--- src/rtl/ps2_key_event_decoder_pkg.sv ---
// Shared scancode constants, decoder state encoding and the queued key event record
// used by the PS/2 set-2 key event decoder.
package ps2_key_event_decoder_pkg;

   localparam logic [7:0] SC_EXT    = 8'hE0;
   localparam logic [7:0] SC_BRK    = 8'hF0;
   localparam logic [7:0] SC_LSHIFT = 8'h12;
   localparam logic [7:0] SC_RSHIFT = 8'h59;
   localparam logic [7:0] SC_CTRL   = 8'h14;
   localparam logic [7:0] SC_ALT    = 8'h11;
   localparam logic [7:0] SC_CAPS   = 8'h58;

   typedef enum logic [1:0] {S_IDLE, S_EXT, S_BRK, S_EXT_BRK} state_t;

   typedef struct packed {
      logic [7:0] code;
      logic       ext;
      logic       brk;
      logic       upper;
   } key_evt_t;

   // Keyboard housekeeping bytes (BAT result, ACK, resend, errors) carry no key.
   function automatic logic is_discard(input logic [7:0] b);
      return b inside {8'h00, 8'hAA, 8'hE1, 8'hFA, 8'hFE, 8'hFF};
   endfunction

endpackage

--- src/rtl/ps2_key_event_decoder_if.sv ---
// Scancode input strobe and ready/valid key event output of the decoder.
interface ps2_key_event_decoder_if;
   logic       code_valid;
   logic [7:0] code_data;
   logic       evt_valid;
   logic       evt_ready;
   logic [7:0] evt_code;
   logic       evt_ext;
   logic       evt_break;
   logic       evt_upper;

   modport master (
      output code_valid, code_data, evt_ready,
      input  evt_valid, evt_code, evt_ext, evt_break, evt_upper
   );

   modport slave (
      input  code_valid, code_data, evt_ready,
      output evt_valid, evt_code, evt_ext, evt_break, evt_upper
   );
endinterface

--- src/rtl/ps2_key_event_decoder_sync_fifo.sv ---
// First-word fall-through synchronous FIFO; a push into a full FIFO is accepted
// when the head is being popped on the same edge.
module sync_fifo #(
   parameter int WIDTH = 11,
   parameter int DEPTH = 8
) (
   input  logic                   clk,
   input  logic                   rst,
   input  logic                   in_valid,
   output logic                   in_ready,
   input  logic [WIDTH-1:0]       in_data,
   output logic                   out_valid,
   input  logic                   out_ready,
   output logic [WIDTH-1:0]       out_data,
   output logic [$clog2(DEPTH):0] count
);
   localparam int AW = $clog2(DEPTH);

   logic [WIDTH-1:0] mem [DEPTH];
   logic [AW:0]      wr_ptr, rd_ptr;
   logic             full, empty, push, pop;

   assign count     = wr_ptr - rd_ptr;
   assign full      = (count == (AW+1)'(DEPTH));
   assign empty     = (count == '0);
   assign pop       = out_ready && !empty;
   assign in_ready  = !full || out_ready;
   assign push      = in_valid && in_ready;
   assign out_valid = !empty;
   assign out_data  = mem[rd_ptr[AW-1:0]];

   always_ff @(posedge clk) begin
      if (rst) begin
         wr_ptr <= '0;
         rd_ptr <= '0;
      end else begin
         if (push) wr_ptr <= wr_ptr + 1'b1;
         if (pop)  rd_ptr <= rd_ptr + 1'b1;
      end
   end

   always_ff @(posedge clk) begin
      if (push) mem[wr_ptr[AW-1:0]] <= in_data;
   end
endmodule

--- src/rtl/ps2_key_event_decoder.sv ---
// PS/2 set-2 front end: strips E0/F0 prefixes, tracks Shift/Ctrl/Alt/CapsLock
// and queues decoded key events for the character writer.
//
//   state     | meaning
//   S_IDLE    | no prefix pending
//   S_EXT     | E0 seen, waiting for extended key byte
//   S_BRK     | F0 seen, waiting for released key byte
//   S_EXT_BRK | E0 and F0 seen, waiting for extended released key byte
import ps2_key_event_decoder_pkg::*;

module ps2_key_event_decoder #(
   parameter int FIFO_DEPTH  = 8,
   parameter int EMIT_BREAK  = 0,
   parameter int EMIT_MODS   = 0,
   parameter int TIMEOUT_CYC = 50000
) (
   input  logic                        clk,
   input  logic                        rst,
   ps2_key_event_decoder_if.slave      bus,
   output logic                        caps_lock,
   output logic                        shift,
   output logic                        ctrl,
   output logic                        alt,
   output logic                        overflow,
   output logic [$clog2(FIFO_DEPTH):0] fifo_count
);
   localparam int TW = (TIMEOUT_CYC > 1) ? $clog2(TIMEOUT_CYC + 1) : 1;
   localparam logic [TW-1:0] TMO_LOAD = TW'(TIMEOUT_CYC);

   state_t        state, state_nxt;
   logic          term, term_ext, term_brk;
   logic [TW-1:0] tmo_cnt;
   logic          shift_l, shift_r, ctrl_l, ctrl_r, alt_l, alt_r, caps_held;
   logic          fake_shift, key_hit, is_mod, push_req, push_ok;
   key_evt_t      evt_in, evt_out;

   always_ff @(posedge clk) begin
      if (rst) state <= S_IDLE;
      else     state <= state_nxt;
   end

   always_comb begin
      state_nxt = state;
      term      = 1'b0;
      term_ext  = 1'b0;
      term_brk  = 1'b0;
      if (bus.code_valid) begin
         case (state)
            S_IDLE: begin
               if (bus.code_data == SC_EXT)          state_nxt = S_EXT;
               else if (bus.code_data == SC_BRK)     state_nxt = S_BRK;
               else if (!is_discard(bus.code_data)) term      = 1'b1;
            end
            S_EXT: begin
               if (bus.code_data == SC_BRK) state_nxt = S_EXT_BRK;
               else if (bus.code_data != SC_EXT) begin
                  term      = 1'b1;
                  term_ext  = 1'b1;
                  state_nxt = S_IDLE;
               end
            end
            S_BRK: begin
               if (bus.code_data == SC_EXT) state_nxt = S_EXT_BRK;
               else if (bus.code_data != SC_BRK) begin
                  term      = 1'b1;
                  term_brk  = 1'b1;
                  state_nxt = S_IDLE;
               end
            end
            S_EXT_BRK: begin
               if (bus.code_data != SC_EXT && bus.code_data != SC_BRK) begin
                  term      = 1'b1;
                  term_ext  = 1'b1;
                  term_brk  = 1'b1;
                  state_nxt = S_IDLE;
               end
            end
            default: state_nxt = S_IDLE;
         endcase
      end else if (TIMEOUT_CYC != 0 && state != S_IDLE && tmo_cnt == TW'(1)) begin
         state_nxt = S_IDLE;
      end
   end

   // Reloaded by every byte; only counts down while a prefix is pending.
   always_ff @(posedge clk) begin
      if (rst)                                   tmo_cnt <= '0;
      else if (bus.code_valid)                   tmo_cnt <= TMO_LOAD;
      else if (state != S_IDLE && tmo_cnt != '0) tmo_cnt <= tmo_cnt - 1'b1;
   end

   // E0 12 / E0 59 are the keyboard's fake shifts around navigation keys.
   assign fake_shift = term_ext && (bus.code_data == SC_LSHIFT || bus.code_data == SC_RSHIFT);
   assign key_hit    = term && !fake_shift;
   assign is_mod     = term_ext ? (bus.code_data inside {SC_CTRL, SC_ALT})
                                : (bus.code_data inside {SC_LSHIFT, SC_RSHIFT, SC_CTRL, SC_ALT, SC_CAPS});
   assign push_req   = key_hit && (!term_brk || EMIT_BREAK != 0) && (!is_mod || EMIT_MODS != 0);

   assign shift = shift_l || shift_r;
   assign ctrl  = ctrl_l || ctrl_r;
   assign alt   = alt_l || alt_r;

   always_ff @(posedge clk) begin
      if (rst) begin
         {shift_l, shift_r, ctrl_l, ctrl_r, alt_l, alt_r} <= '0;
         caps_held <= 1'b0;
         caps_lock <= 1'b0;
         overflow  <= 1'b0;
      end else begin
         if (push_req && !push_ok) overflow <= 1'b1;
         if (key_hit && !term_ext) begin
            case (bus.code_data)
               SC_LSHIFT: shift_l <= !term_brk;
               SC_RSHIFT: shift_r <= !term_brk;
               SC_CTRL:   ctrl_l  <= !term_brk;
               SC_ALT:    alt_l   <= !term_brk;
               SC_CAPS: begin
                  // Typematic repeats arrive with caps_held set and must not re-toggle.
                  if (term_brk) caps_held <= 1'b0;
                  else begin
                     if (!caps_held) caps_lock <= !caps_lock;
                     caps_held <= 1'b1;
                  end
               end
               default: ;
            endcase
         end else if (key_hit) begin
            case (bus.code_data)
               SC_CTRL: ctrl_r <= !term_brk;
               SC_ALT:  alt_r  <= !term_brk;
               default: ;
            endcase
         end
      end
   end

   assign evt_in = '{code: bus.code_data, ext: term_ext, brk: term_brk, upper: caps_lock ^ shift};

   sync_fifo #(
      .WIDTH ($bits(key_evt_t)),
      .DEPTH (FIFO_DEPTH)
   ) u_fifo (
      .clk       (clk),
      .rst       (rst),
      .in_valid  (push_req),
      .in_ready  (push_ok),
      .in_data   (evt_in),
      .out_valid (bus.evt_valid),
      .out_ready (bus.evt_ready),
      .out_data  (evt_out),
      .count     (fifo_count)
   );

   assign bus.evt_code  = evt_out.code;
   assign bus.evt_ext   = evt_out.ext;
   assign bus.evt_break = evt_out.brk;
   assign bus.evt_upper = evt_out.upper;
endmodule

--- src/flat_wrapper.sv ---
// flat-port wrapper written by rule: the top's interface ports become plain ports
module ps2_key_event_decoder_flat 
#(
   parameter int FIFO_DEPTH  = 8,
   parameter int EMIT_BREAK  = 0,
   parameter int EMIT_MODS   = 0,
   parameter int TIMEOUT_CYC = 50000
)
  (clk, rst, caps_lock, shift, ctrl, alt, overflow, fifo_count, bus_code_valid, bus_code_data, bus_evt_ready, bus_evt_valid, bus_evt_code, bus_evt_ext, bus_evt_break, bus_evt_upper);
  ps2_key_event_decoder_if bus_i ();
  input  logic clk;
  input  logic rst;
  output logic caps_lock;
  output logic shift;
  output logic ctrl;
  output logic alt;
  output logic overflow;
  output logic [$clog2(FIFO_DEPTH):0] fifo_count;
  input wire logic [$bits(bus_i.code_valid)-1:0] bus_code_valid;
  input wire logic [$bits(bus_i.code_data)-1:0] bus_code_data;
  input wire logic [$bits(bus_i.evt_ready)-1:0] bus_evt_ready;
  output wire logic [$bits(bus_i.evt_valid)-1:0] bus_evt_valid;
  output wire logic [$bits(bus_i.evt_code)-1:0] bus_evt_code;
  output wire logic [$bits(bus_i.evt_ext)-1:0] bus_evt_ext;
  output wire logic [$bits(bus_i.evt_break)-1:0] bus_evt_break;
  output wire logic [$bits(bus_i.evt_upper)-1:0] bus_evt_upper;
  assign bus_i.code_valid = bus_code_valid;
  assign bus_i.code_data = bus_code_data;
  assign bus_i.evt_ready = bus_evt_ready;
  assign bus_evt_valid = bus_i.evt_valid;
  assign bus_evt_code = bus_i.evt_code;
  assign bus_evt_ext = bus_i.evt_ext;
  assign bus_evt_break = bus_i.evt_break;
  assign bus_evt_upper = bus_i.evt_upper;
  ps2_key_event_decoder #(.FIFO_DEPTH(FIFO_DEPTH), .EMIT_BREAK(EMIT_BREAK), .EMIT_MODS(EMIT_MODS), .TIMEOUT_CYC(TIMEOUT_CYC)) u_core (.clk(clk), .rst(rst), .bus(bus_i), .caps_lock(caps_lock), .shift(shift), .ctrl(ctrl), .alt(alt), .overflow(overflow), .fifo_count(fifo_count));
endmodule
--- config.mk ---
export PLATFORM = asap7
export DESIGN_NAME = ps2_key_event_decoder_flat
export DESIGN_NICKNAME = d
export VERILOG_FILES = /design/src/rtl/ps2_key_event_decoder_pkg.sv /design/src/rtl/ps2_key_event_decoder_if.sv /design/src/rtl/ps2_key_event_decoder_sync_fifo.sv /design/src/rtl/ps2_key_event_decoder.sv /design/src/flat_wrapper.sv
export SDC_FILE = /design/constraint.sdc
export NUM_CORES = 1
export LEC_CHECK = 0
export ABC_AREA = 1
export BUFFER_PORTS_ARGS = -buffer_cell BUFx2_ASAP7_75t_R
export CORE_MARGIN = 1.2
export CORE_UTILIZATION = 64
export CORNER = TC
export CTS_BUF_LIST = BUFx4_ASAP7_75t_R BUFx8_ASAP7_75t_R
export DETAILED_ROUTE_END_ITERATION = 10
export PLACE_DENSITY = 0.87
export RECOVER_POWER = 25
export SYNTH_ARGS = -nofsm -noshare
export SYNTH_HDL_FRONTEND = slang
export SYNTH_SLANG_ARGS = --single-unit
--- constraint.sdc ---
# times in ps, capacitances in fF
create_clock -name clk -period 560 [get_ports clk]
set_clock_uncertainty 10 [all_clocks]
set_input_delay 84 -clock clk [delete_from_list [all_inputs] [get_ports clk]]
set_output_delay 84 -clock clk [all_outputs]
set_load 1 [all_outputs]
Yosys cells after proc, flatten, opt, wreduce, memory -nomap -nowiden
Memories as Yosys holds them, arrays and structs flattened. A register that Yosys moved wholly into a read port is not among the register bits.
Cells that the tools add are included.
{"block": "word_totals", "wordCells": 122, "n_memories": 1, "output_inout_bits": 21, "ram_bits": 88, "register_bits": 35}
{"memory": "u_core.u_fifo.mem", "depth": 8, "word_bits": 11, "read_ports": 1, "rd_clocked_by_memory_dff": 1, "wr": 1, "line_no": "ps2_key_event_decoder_sync_fifo.sv:19", "rtl": "logic [WIDTH-1:0] mem [DEPTH];"}
{"block": "op_classes", "bitwise": 4, "add_sub_neg": 4, "n_reduce_logical": 44, "n_eq_ne": 23, "mux": 32}
{"op": "$eq 8x8->1 const B", "count": 7}
{"op": "$mux 16", "count": 2}
{"op": "$eq 8x5->1 const B", "count": 3}
{"op": "$mux 2", "count": 9}
{"op": "$eq 16x1->1 const B", "count": 1}
{"op": "$eq 8x7->1 const B", "count": 2}
{"op": "$ne 8x8->1 const B", "count": 2}
{"op": "$reduce_bool 16->1", "count": 1}
{"op": "$sub 16x1->16 const B", "count": 1}
{"op": "$mux 1", "count": 15}
{"op": "$ne 4x2->1 const B", "count": 3}
{"op": "$logic_and 1x1->1", "count": 11}
{"op": "$reduce_and 2->1", "count": 5}
{"op": "$add 4x1->4 const B", "count": 2}
{"op": "$logic_not 1->1", "count": 8}
{"op": "$logic_not 8->1", "count": 1}
{"op": "$pmux 2 s4", "count": 1}
{"op": "$reduce_bool 2->1", "count": 4}
{"op": "$mux 3", "count": 2}
{"op": "$reduce_and 3->1", "count": 2}
{"op": "$reduce_bool 6->1", "count": 1}
{"op": "$logic_or 1x1->1", "count": 5}
{"op": "$reduce_and 5->1", "count": 1}
{"op": "$reduce_bool 5->1", "count": 1}
{"op": "13 further kinds", "count": 17}

Logic depth before layout (Yosys ltp)
Gate-level depths: netlist of the first run.
{"block": "depth", "ltp_word": 13, "depth_mapped": 16, "mapped_depth_nobuf": 13}

Modules after synthesis
From an unflattened synthesis of the first run, not the netlist that was laid out.
{"block": "unflattened", "cells_unflattened": 1015, "hier_area_um2": 126.321}
{"module": "sync_fifo", "area_per_inst_um2": 94.070, "cells_each": 724, "n_inst": 1, "seq_area_each_um2": 28.868}
{"module": "ps2_key_event_decoder", "area_per_inst_um2": 32.251, "cells_each": 291, "n_inst": 1, "seq_area_each_um2": 7.873}

Worst setup path before layout of the first run
OpenSTA, ideal clock, no wires.
{"block": "synth_path", "path_type": "register to register", "startpoint": "reg u_core.u_fifo.wr_ptr[0]", "endpoint": "mem u_core.u_fifo.mem[3][0]", "required_time_ps": 529.2, "path_buffers": 3, "slack_ps": 112.0, "arrival_time_ps": 417.3, "stages_incl_launch_ff": 17, "path_cell_list": "DFFHQNx1 BUFx2 INVx1 NOR2x1 FAx1 INVx1 FAx1 AOI21x1 NAND3x1 INVx1 AND3x1 INVx1 NAND2x2 BUFx12f BUFx12f OAI21x1 NAND2x2"}
{"block": "synth_between", "elab_chain_cells": 7}
{"element": "start: declaration", "line_no": "ps2_key_event_decoder_sync_fifo.sv:20", "rtl": "logic [AW:0] wr_ptr, rd_ptr;"}
{"element": "start signal: assignment", "line_no": "ps2_key_event_decoder_sync_fifo.sv:37", "rtl": "if (push) wr_ptr <= wr_ptr + 1'b1;"}
{"element": "$sub 4x4->4", "line_no": "ps2_key_event_decoder_sync_fifo.sv:23", "rtl": "assign count = wr_ptr - rd_ptr;"}
{"element": "net fifo_count[2]", "line_no": "flat_wrapper.sv:18", "rtl": "output logic [$clog2(FIFO_DEPTH):0] fifo_count;"}
{"element": "$eq 4x4->1", "line_no": "ps2_key_event_decoder_sync_fifo.sv:24", "rtl": "assign full = (count == (AW+1)'(DEPTH));"}
{"element": "$logic_not 1->1", "line_no": "ps2_key_event_decoder_sync_fifo.sv:27", "rtl": "assign in_ready = !full || out_ready;"}
{"element": "$logic_or 1x1->1", "line_no": "ps2_key_event_decoder_sync_fifo.sv:27"}
{"element": "$logic_and 1x1->1", "line_no": "ps2_key_event_decoder_sync_fifo.sv:28", "rtl": "assign push = in_valid && in_ready;"}
{"element": "$mux 1", "line_no": "ps2_key_event_decoder_sync_fifo.sv:43", "rtl": "if (push) mem[wr_ptr[AW-1:0]] <= in_data;"}
{"element": "$mux 1 (not written as such)", "line_no": "ps2_key_event_decoder_sync_fifo.sv:43"}
{"element": "end: declaration", "line_no": "ps2_key_event_decoder_sync_fifo.sv:19"}
The timed path passes the listed nets, and every way through them passes these cells.

Worst setup path in the final report of the first run
{"block": "layout_path", "startpoint": "reg u_core.u_fifo.rd_ptr[1]", "endpoint": "mem u_core.u_fifo.mem[4][10]"}
{"block": "layout_between", "elab_chain_cells": 7}
{"element": "start: declaration", "line_no": "ps2_key_event_decoder_sync_fifo.sv:20"}
{"element": "start signal: assignment", "line_no": "ps2_key_event_decoder_sync_fifo.sv:38", "rtl": "if (pop) rd_ptr <= rd_ptr + 1'b1;"}
{"element": "$sub 4x4->4", "line_no": "ps2_key_event_decoder_sync_fifo.sv:23"}
{"element": "$eq 4x4->1", "line_no": "ps2_key_event_decoder_sync_fifo.sv:24"}
{"element": "$logic_not 1->1", "line_no": "ps2_key_event_decoder_sync_fifo.sv:27"}
{"element": "$logic_or 1x1->1", "line_no": "ps2_key_event_decoder_sync_fifo.sv:27"}
{"element": "$logic_and 1x1->1", "line_no": "ps2_key_event_decoder_sync_fifo.sv:28"}
{"element": "$mux 1", "line_no": "ps2_key_event_decoder_sync_fifo.sv:43"}
{"element": "$mux 1 (not written as such)", "line_no": "ps2_key_event_decoder_sync_fifo.sv:43"}
Every way passes these cells.

==> summary.md, run 1 <==
| Metric | Value |
|---|---|
| Outcome | `finished, violations left` |
| Failing checks | `slew limit, setup timing` |
| Worst slack at placement | `82.0 ps` |
| Initial core utilization | `0.655` |
| Required time worst endpoint | `620 ps` |
| # H-tree levels | `4` |
| Vias in the first global route | `7087` |
| Final nets | `953` |
| Area Growth Syn to Fin | `1.87%` |
| 1st-pass router iterations | `4` |
| Overflow after GRT | `0` |
| Die span in y | `16.2 um` |
| Clk slew on worst S/H paths | `16 ps` |
| Syn_nets | `960` |
| Total power | `908 uW` |
| Post-Route WL | `2.09 mm` |
| Commonest non-fill, non-tap cell in the layout | `INVx1` |
| Final setup vio count | `19` |
| CTS root buffer | `BUFx4` |
| Mean Syn Cell Area | `0.128 um2` |
| Power per Cell Area | `7340 nW/um2` |
| Antenna Nets Post-Route | `0` |
| CTS Hold Bufs | `0` |
| CP max-delay cell | `NAND3x1` |
| First-iteration detailed-routing DRC count | `218` |
| GP Congestion | `0.547` |
| Max Fanout on Critical Path | `92` |
| Simple-gate area share of the yosys netlist | `0.323` |
| Fin area | `124 um2` |
| F_max | `1740 MHz` |
| Pins Over Slew Limit | `19` |
| Post-DP HPWL | `1.40 mm` |
| Most frequent cells in the layout | `INVx1, DFFHQNx1, AO21x1` |
| Compound-cell area share of the yosys netlist | `0.230` |
| Area share of the largest cell type after synthesis | `0.303` |
| Crit-path cells | `INVx1 -> FAx1 -> INVx1 -> FAx1 -> AOI21x1 -> NAND3x1 -> INVx1 -> AND3x1 -> NOR3x1 -> BUFx24 -> NAND3x1 -> NAND2x2` |
| CP max stage delay | `74 ps` |
| Largest family of logic cells by synthesized area | `simple AND/OR/NAND/NOR gates` |
| Worst-margin pin slew | `330 ps` |
| M3 WL | `1.09 mm` |
| Post_cts resized | `0` |
| Wire length on M2 | `750 um` |
| Xor and xnor area share after synthesis | `0.0185` |
| Final hold viol count | `0` |
| Register area share after synthesis | `0.303` |
| DR vias | `7555` |
| Worst Hold Class | `in2reg` |
| Post-CTS Setup Bufs | `0` |
| Die width | `16.2 um` |
| Die area | `261 um2` |
| Worst setup margin | `-13.2 ps` |
| Fill cell count | `903` |
| CP endpoint kind | `flip-flop` |
| Vias per cell | `7.18` |
| Port Buffers | `32` |
| Crit path launch type | `flip-flop` |
| CTS sink cnt | `126` |
| Post-Syn Instances | `946` |
| DR WL/cell | `1.98 um` |
| Cell row count | `50` |
| Register bit total from synthesis | `126` |
| First-pass GRT wire length | `3.41 mm` |
| Top cells by area, synth | `DFFHQNx1, NAND3x1, OAI21x1` |
| Static leakage power | `105 nW` |
| Ant diodes | `0` |
| Adder-cell share of the synthesized area | `0.00336` |
| Crit share post-route | `1.02` |
| Share of cells above drive strength 1 | `0.206` |
| Largest area contributor in the synthesized netlist | `DFFHQNx1` |
| CTS tree | `done` |
| CTS buffer count | `17` |
| Worst-Skew Late Latency | `78 ps` |
| Final min period | `573 ps` |
| Critical path type | `reg2reg` |
| Non-filler cells, final | `1052` |
| Most common cell on crit path | `INVx1` |
| RSZ-0062 raised after global routing | `false` |
| Placeable Area | `185 um2` |
| GRT Util Overall | `0.100` |
| Setup TNS | `-131 ps` |
| Synthesized area | `121 um2` |
| M4 WL post-DR | `208 um` |
| Critical path arrival | `634 ps` |
| Synth Warn # | `1` |
| Placed Cells | `1020` |
| CTS max path bufs | `2` |
| Residual DRC | `0` |
| Worst vdd ir | `0.00246 V` |
| Max-Slew Margin vs Limit | `-0.0314` |
| MaxCap Viol Count | `0` |
| Num ports | `33` |
| Largest net degree at the start of global routing | `93` |
| Post-DP Area | `119 um2` |
| Synth unique cells | `30` |
-- power by group --
part           total [mW]  switching, mW  internal, mW
combinational       0.310          0.181         0.129
clock               0.234          0.115         0.119
sequential          0.364         0.0242         0.339
-- layout make-up --
| type | count | area, um2 | area share |
|---|---|---|---|
| Inverter | 141 | 6.17 | 0.0499 |
| Tap cell | 100 | 2.92 | 0.0236 |
| Clock buffer | 19 | 3.18 | 0.0257 |
| Sequential cell | 126 | 36.7 | 0.297 |
| Timing Repair Buffer | 43 | 3.75 | 0.0303 |
| Clock inverter | 13 | 1.11 | 0.00896 |
| Multi-Input combinational cell | 610 | 69.8 | 0.564 |
-- synthesized netlist by cell type --
| cell type | number |
|---|---|
| AOI22x1 | 1 |
| NOR3x2 | 1 |
| BUFx4 | 2 |
| NAND2x2 | 61 |
| NAND3x1 | 85 |
| XOR2x2 | 12 |
| OA21x2 | 16 |
| NOR2x2 | 2 |
| AND3x1 | 16 |
| AND2x4 | 1 |
| FAx1 | 2 |
| XNOR2x2 | 2 |
| AND2x2 | 21 |
| NOR3x1 | 1 |
| BUFx6f | 6 |
| AOI21x1 | 38 |
| INVx1 | 141 |
| BUFx2 | 37 |
| BUFx12f | 15 |
| OR3x1 | 3 |
| BUFx10 | 1 |
| OR2x2 | 1 |
| OAI21x1 | 94 |
| AND4x1 | 4 |
| DFFHQNx1 | 126 |
| AO21x1 | 123 |
| NAND2x1 | 77 |
| NOR2x1 | 45 |
| NAND3x2 | 4 |
| BUFx3 | 8 |
-- through the flow --
step / utilization / hold WS [ps]
finish: 0.668 / 37.9
global route: 0.668 / 33.6
CTS: 0.668 / 34.6
detailed placement: 0.645 / 39.9
global placement: 0.645 / 39.3
floorplan: - / 38.2
-- registers in the layout, indices dropped and copies added, names as in the netlist, named ones only --
name                  count
u_core.caps_lock          1
u_core.alt_r              1
u_core.alt_l              1
u_core.shift_r            1
u_core.shift_l            1
u_core.u_fifo.rd_ptr      4
u_core.u_fifo.mem        88
u_core.overflow           1
u_core.ctrl_l             1
u_core.caps_held          1
u_core.state              2
u_core.u_fifo.wr_ptr      4
u_core.ctrl_r             1
u_core.tmo_cnt           16
-- worst paths after layout --
check | startpoint | endpoint | slack (ps) | depth (start not counted)
setup / recovery | u_core.u_fifo.rd_ptr[1] | u_core.u_fifo.mem[4][10] | -13 | 12
hold / removal | bus_evt_ready | flip-flop | 38 | 3
setup reg to reg | u_core.u_fifo.rd_ptr[1] | u_core.u_fifo.mem[4][10] | -13 | 12
hold reg to reg | u_core.u_fifo.mem[7][1] | u_core.u_fifo.mem[7][1] | 40 | 1
-- worst max-delay path: cells and delay by family, from the launching register on --
family / cells / cell delay (ps)
buf+inv: 4 / 101
simple gates: 5 / 167
compound gates: 1 / 26
fa+ha+maj: 2 / 91
flops: 1 / 65
-- logic make-up after synthesis --
group,Yosys count
compound gates,272
xor+xnor,14
fa+ha+maj,2
buf+inv,210
flops,126
simple gates,322
-- routing by layer --
metal,part of all wire,track usage
M2,0.36,0.221
M3,0.52,0.212
M4,0.10,0.0278
M5,0.020,0.0238
M6,0,0
M7,0,0
Note: power is estimated with default switching activity, not from simulation.
==> inputs of run 2 (changes only) <==
--- a/config.mk
+++ b/config.mk
@@ -13,4 +13,5 @@
 export CTS_BUF_LIST = BUFx4_ASAP7_75t_R BUFx8_ASAP7_75t_R
 export DETAILED_ROUTE_END_ITERATION = 10
+export MAX_ROUTING_LAYER = M5
 export PLACE_DENSITY = 0.87
 export RECOVER_POWER = 25
==> constraint.sdc (replaced) <==
# times in ps, capacitances in fF
create_clock -name clk -period 560 [get_ports clk]
set_clock_uncertainty 10 [all_clocks]
set_input_delay 112 -clock clk [delete_from_list [all_inputs] [get_ports clk]]
set_output_delay 112 -clock clk [all_outputs]
set_load 1 [all_outputs]
==> run 2 against run 1 <==
  * The flow now finishes without violations
  * Via count down 0.62%
  * First-iteration DRC count decreased by 46%
  * Register-to-register slack better by 85 ps
  * Global-route usage up 2.8 points
  * Utilization up 0.29 points
  * Critical endpoint is now bus_evt_code[4]
==> summary.md, run 2 (synthesized netlist as in run 1, its figures left out) <==
| Metric | Value |
|---|---|
| R2R Setup Slk | `71 ps (+85 ps)` |
| DR vias | `7508 (-0.62%)` |
| Residual DRC | `0 (unchanged)` |
| Pins Over Slew Limit | `0 (-19)` |
| Crit path launch type | `flip-flop` |
| Worst R2R Path Depth | `12 (unchanged)` |
| Antenna Nets Post-Route | `0 (unchanged)` |
| Final nets | `960 (+0.73%)` |
| Post_cts resized | `0 (unchanged)` |
| Commonest non-fill, non-tap cell in the layout | `INVx1` |
| Non-filler cells, final | `1059 (+0.67%)` |
| DR WL/cell | `1.94 um (-2.4%)` |
| Placeable Area | `185 um2 (unchanged)` |
| CTS Hold Bufs | `0 (unchanged)` |
| Largest net degree at the start of global routing | `59 (-37%)` |
| Hold path depth | `1 (-2)` |
| Ant diodes | `0 (unchanged)` |
| MaxCap Viol Count | `0 (unchanged)` |
| Delay-heaviest family, CP | `buffers and inverters` |
| CP max stage delay | `82 ps (+8 ps)` |
| Port Buffers | `32 (unchanged)` |
| Static leakage power | `105 nW (+0.67%)` |
| Die area | `261 um2 (unchanged)` |
| Crit-path cells | `BUFx3 -> INVx1 -> AO21x1 -> AO21x1 -> AO21x1 -> NAND2x1 -> BUFx2` |
| Vias in the first global route | `7109 (+0.31%)` |
| Worst setup margin | `49.4 ps (+62.6 ps)` |
| Max Fanout on Critical Path | `23 (-75%)` |
| CTS root buffer | `BUFx4` |
| CTS buffer count | `17 (unchanged)` |
| Most common cell on crit path | `AO21x1` |
| CTS tree | `done` |
| Worst Hold Class | `reg2reg` |
| Max-Slew Margin vs Limit | `0.380 (+0.412)` |
| F_max | `1960 MHz (+12%)` |
| GP Congestion | `0.611 (+12%)` |
| GRT Util Overall | `0.128 (+0.0281)` |
| Multi-input gate area | `69.8 um2 (unchanged)` |
| Post-Route WL | `2.05 mm (-1.7%)` |
| Final setup vio count | `0 (-19)` |
| Vias per cell | `7.09 (-1.3%)` |
| First-iteration detailed-routing DRC count | `118 (-46%)` |
| 1st-pass router iterations | `4 (unchanged)` |
| Crit share post-route | `0.912 (-0.112)` |
| Critical path arrival | `389 ps (-245 ps)` |
| Worst-margin pin slew | `198 ps (-132 ps)` |
| Num ports | `33 (unchanged)` |
| CP max-delay cell | `INVx1` |
| Die span in y | `16.2 um (unchanged)` |
| Max reg flops | `88 (unchanged)` |
| Most frequent cells in the layout | `INVx1, DFFHQNx1, AO21x1` |
| Total power | `910 uW (+0.28%)` |
| First-pass GRT wire length | `3.34 mm (-2.1%)` |
| # H-tree levels | `4 (unchanged)` |
| Crit path buf inv count | `3 (-1)` |
| Cell row count | `50 (unchanged)` |
| CTS sink cnt | `126 (unchanged)` |
| Worst vdd ir | `0.00243 V (-1.2%)` |
| Post-CTS Setup Bufs | `0 (unchanged)` |
| Required time worst endpoint | `438 ps (-182 ps)` |
| Area Growth Syn to Fin | `2.32%` |
| CP endpoint kind | `primary output` |
| Fill cell count | `929 (+2.9%)` |
| Final hold viol count | `0 (unchanged)` |
| Overflow after GRT | `0 (unchanged)` |
| Clk slew on worst S/H paths | `16 ps (about the same)` |
| Placed Cells | `1027 (+0.69%)` |
| Setup TNS | `0 ps (+131 ps)` |
| RSZ-0062 raised after global routing | `false` |
| Power per Cell Area | `7330 nW/um2 (-0.16%)` |
| Die width | `16.2 um (unchanged)` |
| Final min period | `511 ps (-62.6 ps)` |
| Register area | `36.7 um2 (unchanged)` |
| Worst slack at placement | `63.0 ps (-19.0 ps)` |
| CP Depth | `7 (-5)` |
| Share of cells above drive strength 1 | `0.212 (+0.00580)` |
| Initial core utilization | `0.655 (unchanged)` |
| Outcome | `completed` |
| Final Core Density | `0.671 (+0.00291)` |
| Critical path type | `reg2out` |
| Post-DP HPWL | `1.42 mm (+1.4%)` |
| Worst-Skew Late Latency | `79 ps (about the same)` |
| CTS max path bufs | `2 (unchanged)` |
[run 2: cell types whose count changed in the layout (fill, tap and decap cells not counted), moves of 2 or more]
cell / previous run / this run
INVx3: 2 / 0
BUFx6f: 0 / 3
BUFx8: 17 / 19
INVx6: 3 / 0
BUFx3: 8 / 13
[run 2: final cells by class]
type | count | area share
Multi-Input combinational cell | 610 | 0.562
Sequential cell | 126 | 0.296
Inverter | 141 | 0.0497
Timing Repair Buffer | 50 | 0.0337
Clock buffer | 22 | 0.0292
Tap cell | 100 | 0.0235
Clock inverter | 10 | 0.00611
[run 2: final timing paths]
path	from	to
hold / removal	u_core.u_fifo.mem[3][1]	u_core.u_fifo.mem[3][1]
hold reg to reg	u_core.u_fifo.mem[3][1]	u_core.u_fifo.mem[3][1]
setup / recovery	flip-flop	bus_evt_code[4]
setup reg to reg	u_core.u_fifo.rd_ptr[1]	u_core.u_fifo.mem[3][6]
[run 2: report_power, final]
| part | internal (mW) | total [mW] | switching, mW |
|---|---|---|---|
| Clock | 0.130 | 0.236 | 0.106 |
| Combinational | 0.129 | 0.311 | 0.182 |
| Sequential | 0.340 | 0.363 | 0.0235 |
[run 2: routing by layer]
layer  global-route usage  wire length, um  vias to the layer above
M7                      -                0                        -
M6                      -                0                        0
M5                 0.0229               41                        0
M4                 0.0266              184                       42
M3                  0.213             1090                      372
M2                  0.214              735                     4073
M1                      -                -                     3021
[run 2: worst reg2reg max path, stage by stage (launching register included)]
cell	delay [ps]
DFFHQNx1	66
INVx1	32
FAx1	26
INVx1	20
FAx1	65
AOI21x1	26
NAND3x1	16
INVx1	11
AND3x1	36
NOR3x1	31
BUFx10	47
NAND3x1	84
NAND2x2	12
[run 2: stage by stage]
| stage | hold slack, ps | area [um2] |
|---|---|---|
| after floorplan | 38.2 | 121 |
| after global placement | 39.9 | 120 |
| after detailed placement | 40.0 | 120 |
| after CTS | 40.0 | 124 |
| after global routing | 40.9 | 124 |
| final | 40.0 | 124 |
==> inputs of run 3 (changes only) <==
Settings changed: CORE_MARGIN 1.2 to 0.5, CORE_UTILIZATION 64 to 58, PLACE_DENSITY 0.87 to 0.83.
Clock period 560 ps to 430 ps, I/O delays scaled along.
==> run 3 against run 2 <==
  * The flow now finishes with violations (setup timing)
  * Flip-flop and latch count stayed put
  * Via count is 3.3% higher
  * Count of clock-buffer cells in the layout is 5 lower
  * Power is 36% higher
  * Die area is 8.5% lower
  * Sequential power is 30% higher
  * Non-clock buffer count is 33 higher
  * Routed wire length is 8.6% higher
  * Register-to-register slack worse by 57 ps
  * Design area is 5.0% higher
  * Critical path depth is 3 higher
  * Utilization is 3.9 points lower
  * Largest cell class unchanged
==> summary.md, run 3 (synthesized netlist as in run 1, its figures left out) <==
| Metric | Value |
|---|---|
| Most frequent cells in the layout | `INVx1, DFFHQNx1, AO21x1` |
| Final nets | `993 (+3.4%)` |
| M3 WL | `1.17 mm (+7.4%)` |
| First-iteration detailed-routing DRC count | `113 (-4.2%)` |
| Final min period | `452 ps` |
| Critical path arrival | `356 ps (-32 ps)` |
| Endpoint, Worst Hold | `u_core.u_fifo.rd_ptr[0]` |
| RSZ-0062 raised after global routing | `true` |
| Post-Route WL | `2.23 mm (+8.6%)` |
| Die width | `15.5 um (-4.4%)` |
| Outcome | `finished, violations left` |
| 1st-pass router iterations | `4 (unchanged)` |
| M4 WL post-DR | `208 um (+13%)` |
| Port Buffers | `32 (unchanged)` |
| CP max-delay cell | `DFFHQNx1` |
| Min-delay src | `bus_evt_ready` |
| Antenna Nets Post-Route | `0 (unchanged)` |
| Max Fanout on Critical Path | `3 (-87%)` |
| Total power | `1.24 mW (+36%)` |
| Final setup vio count | `2 (+2)` |
| Setup TNS | `-26.6 ps (-26.6 ps)` |
| CP endpoint kind | `primary output` |
| GRT Util Overall | `0.145 (+0.0170)` |
| Clk slew on worst S/H paths | `18 ps (+2 ps)` |
| Wire length on M2 | `821 um (+12%)` |
| Die area | `239 um2 (-8.5%)` |
| Worst setup margin | `-22.2 ps (-71.6 ps)` |
| MaxCap Viol Count | `0 (unchanged)` |
| Pins Over Slew Limit | `0 (unchanged)` |
| M2 GRT Util | `0.260 (+0.0464)` |
| Worst Hold Class | `in2reg` |
| Vias per cell | `7.06 (-0.37%)` |
| Grt peak-use layer | `M2` |
| Worst-margin pin slew | `145 ps (-53.3 ps)` |
| Critical path type | `reg2out` |
| DR vias | `7756 (+3.3%)` |
| Worst vdd ir | `0.00363 V (+49%)` |
| R2r startpoint | `u_core.u_fifo.wr_ptr[0]` |
| Max-Slew Margin vs Limit | `0.547 (+0.166)` |
| Die span in y | `15.5 um (-4.4%)` |
| GP Congestion | `0.585 (-4.4%)` |
| Final hold viol count | `0 (unchanged)` |
| DR WL/cell | `2.03 um (+4.8%)` |
| Placeable Area | `206 um2 (+11%)` |
| Area Growth Syn to Fin | `7.41%` |
| CTS root buffer | `BUFx4` |
| CTS Hold Bufs | `0 (unchanged)` |
| Required time worst endpoint | `334 ps (-104 ps)` |
| Residual DRC | `0 (unchanged)` |
| Num ports | `33 (unchanged)` |
| CTS max path bufs | `2 (unchanged)` |
| Vias in the first global route | `6994 (-1.6%)` |
| CP max stage delay | `58 ps (-25 ps)` |
| Overflow after GRT | `0 (unchanged)` |
| RR Endpoint | `u_core.u_fifo.mem[3][7]` |
| Max reg flops | `88 (unchanged)` |
| Largest net degree at the start of global routing | `60 (+1.7%)` |
| GR Util M4 | `0.0282 (+0.00158)` |
| CTS sink cnt | `126 (unchanged)` |
| Worst-Skew Late Latency | `79 ps (about the same)` |
| Static leakage power | `113 nW (+7.5%)` |
| Crit share post-route | `1.05` |
| Crit-path cells | `INVx2 -> NOR2x1 -> FAx1 -> INVx1 -> FAx1 -> BUFx3 -> AOI21x1 -> NAND3x1 -> OR2x2 -> BUFx3` |
| R2R Setup Slk | `14 ps (-57 ps)` |
| Initial core utilization | `0.588 (-0.0672)` |
| Power per Cell Area | `9480 nW/um2 (+29%)` |
| First-pass GRT wire length | `3.43 mm (+2.7%)` |
| Post-DP HPWL | `1.46 mm (+2.9%)` |
| Cell row count | `53 (+6.0%)` |
| Grt M3 use | `0.229 (+0.0163)` |
| CTS buffer count | `17 (unchanged)` |
| # H-tree levels | `4 (unchanged)` |
| Delay-heaviest family, CP | `buffers and inverters` |
| Fill cell count | `962 (+3.6%)` |
| Crit path launch type | `flip-flop` |
| CTS tree | `done` |
| F_max | `2210 MHz` |
| Worst R2R Path Depth | `14 (+2)` |
| Crit path launch | `u_core.u_fifo.wr_ptr[0]` |
| Commonest non-fill, non-tap cell in the layout | `INVx1` |
| Hold path depth | `3 (+2)` |
| Crit path buf inv count | `4 (+1)` |
| Ant diodes | `0 (unchanged)` |
| Share of cells above drive strength 1 | `0.246 (+0.0343)` |
| Failing checks | `setup timing` |
run 3: changes by cell type in the layout (fill, tap and decap cells not counted), sizes merged:
cell,previous run,this run
BUF,72,100
INV,151,152
CKINVDC,0,4
run 3: layer usage:
layer / vias up / part of all wire
M1: 3083 / -
M2: 4233 / 0.37
M3: 397 / 0.52
M4: 43 / 0.093
M5: 0 / 0.013
M6: 0 / 0
M7: - / 0
run 3: power breakdown:
part | internal, mW | switching [mW] | leakage (nW)
registers | 0.441 | 0.0300 | 28.0
clock network | 0.152 | 0.169 | 5.92
logic | 0.196 | 0.248 | 79.3
run 3: how the worst max path moves through the flow:
stage	end	slack, ps	cells past startpoint
after detailed placement	u_core.u_fifo.mem[6][6]	11	14
after CTS	bus_evt_valid	-27	10
after global placement	u_core.u_fifo.mem[2][5]	18	12
after global routing	bus_evt_valid	-42	10
after floorplan	u_core.u_fifo.mem[3][0]	0.3	16
final	bus_evt_valid	-22	10
run 3: what timing repair did:
action / in CTS / in global routing
pin swaps: 0 / 4
setup endpoints to repair: 7 / 98
setup buffers: 0 / 9
cloned: 0 / 5
resized for setup: 2 / 26
run 3: final cells by class:
type | count | area [um2] | area share
Multi-Input combinational cell | 610 | 70.4 | 0.540
Clock inverter | 15 | 2.42 | 0.0186
Timing Repair Buffer | 83 | 8.57 | 0.0658
Clock buffer | 17 | 2.90 | 0.0223
Inverter | 141 | 6.21 | 0.0476
Sequential cell | 126 | 36.7 | 0.282
Tap cell | 106 | 3.09 | 0.0237
run 3: tightest hold or removal path, stage by stage:
cell,delay (ps)
BUFx2,17
AO21x1,21
AND3x1,17
run 3: per-stage QoR:
stage,cell area (um2),utilization,setup slack (ps),hold WS [ps],std cells
floorplan,121,-,0.312,38.2,946
global placement,122,0.591,18.4,39.6,1052
detailed placement,122,0.591,10.7,40.3,1052
CTS,127,0.617,-26.9,35.9,1084
global route,130,0.632,-41.5,34.8,1098
finish,130,0.632,-22.2,37.7,1098
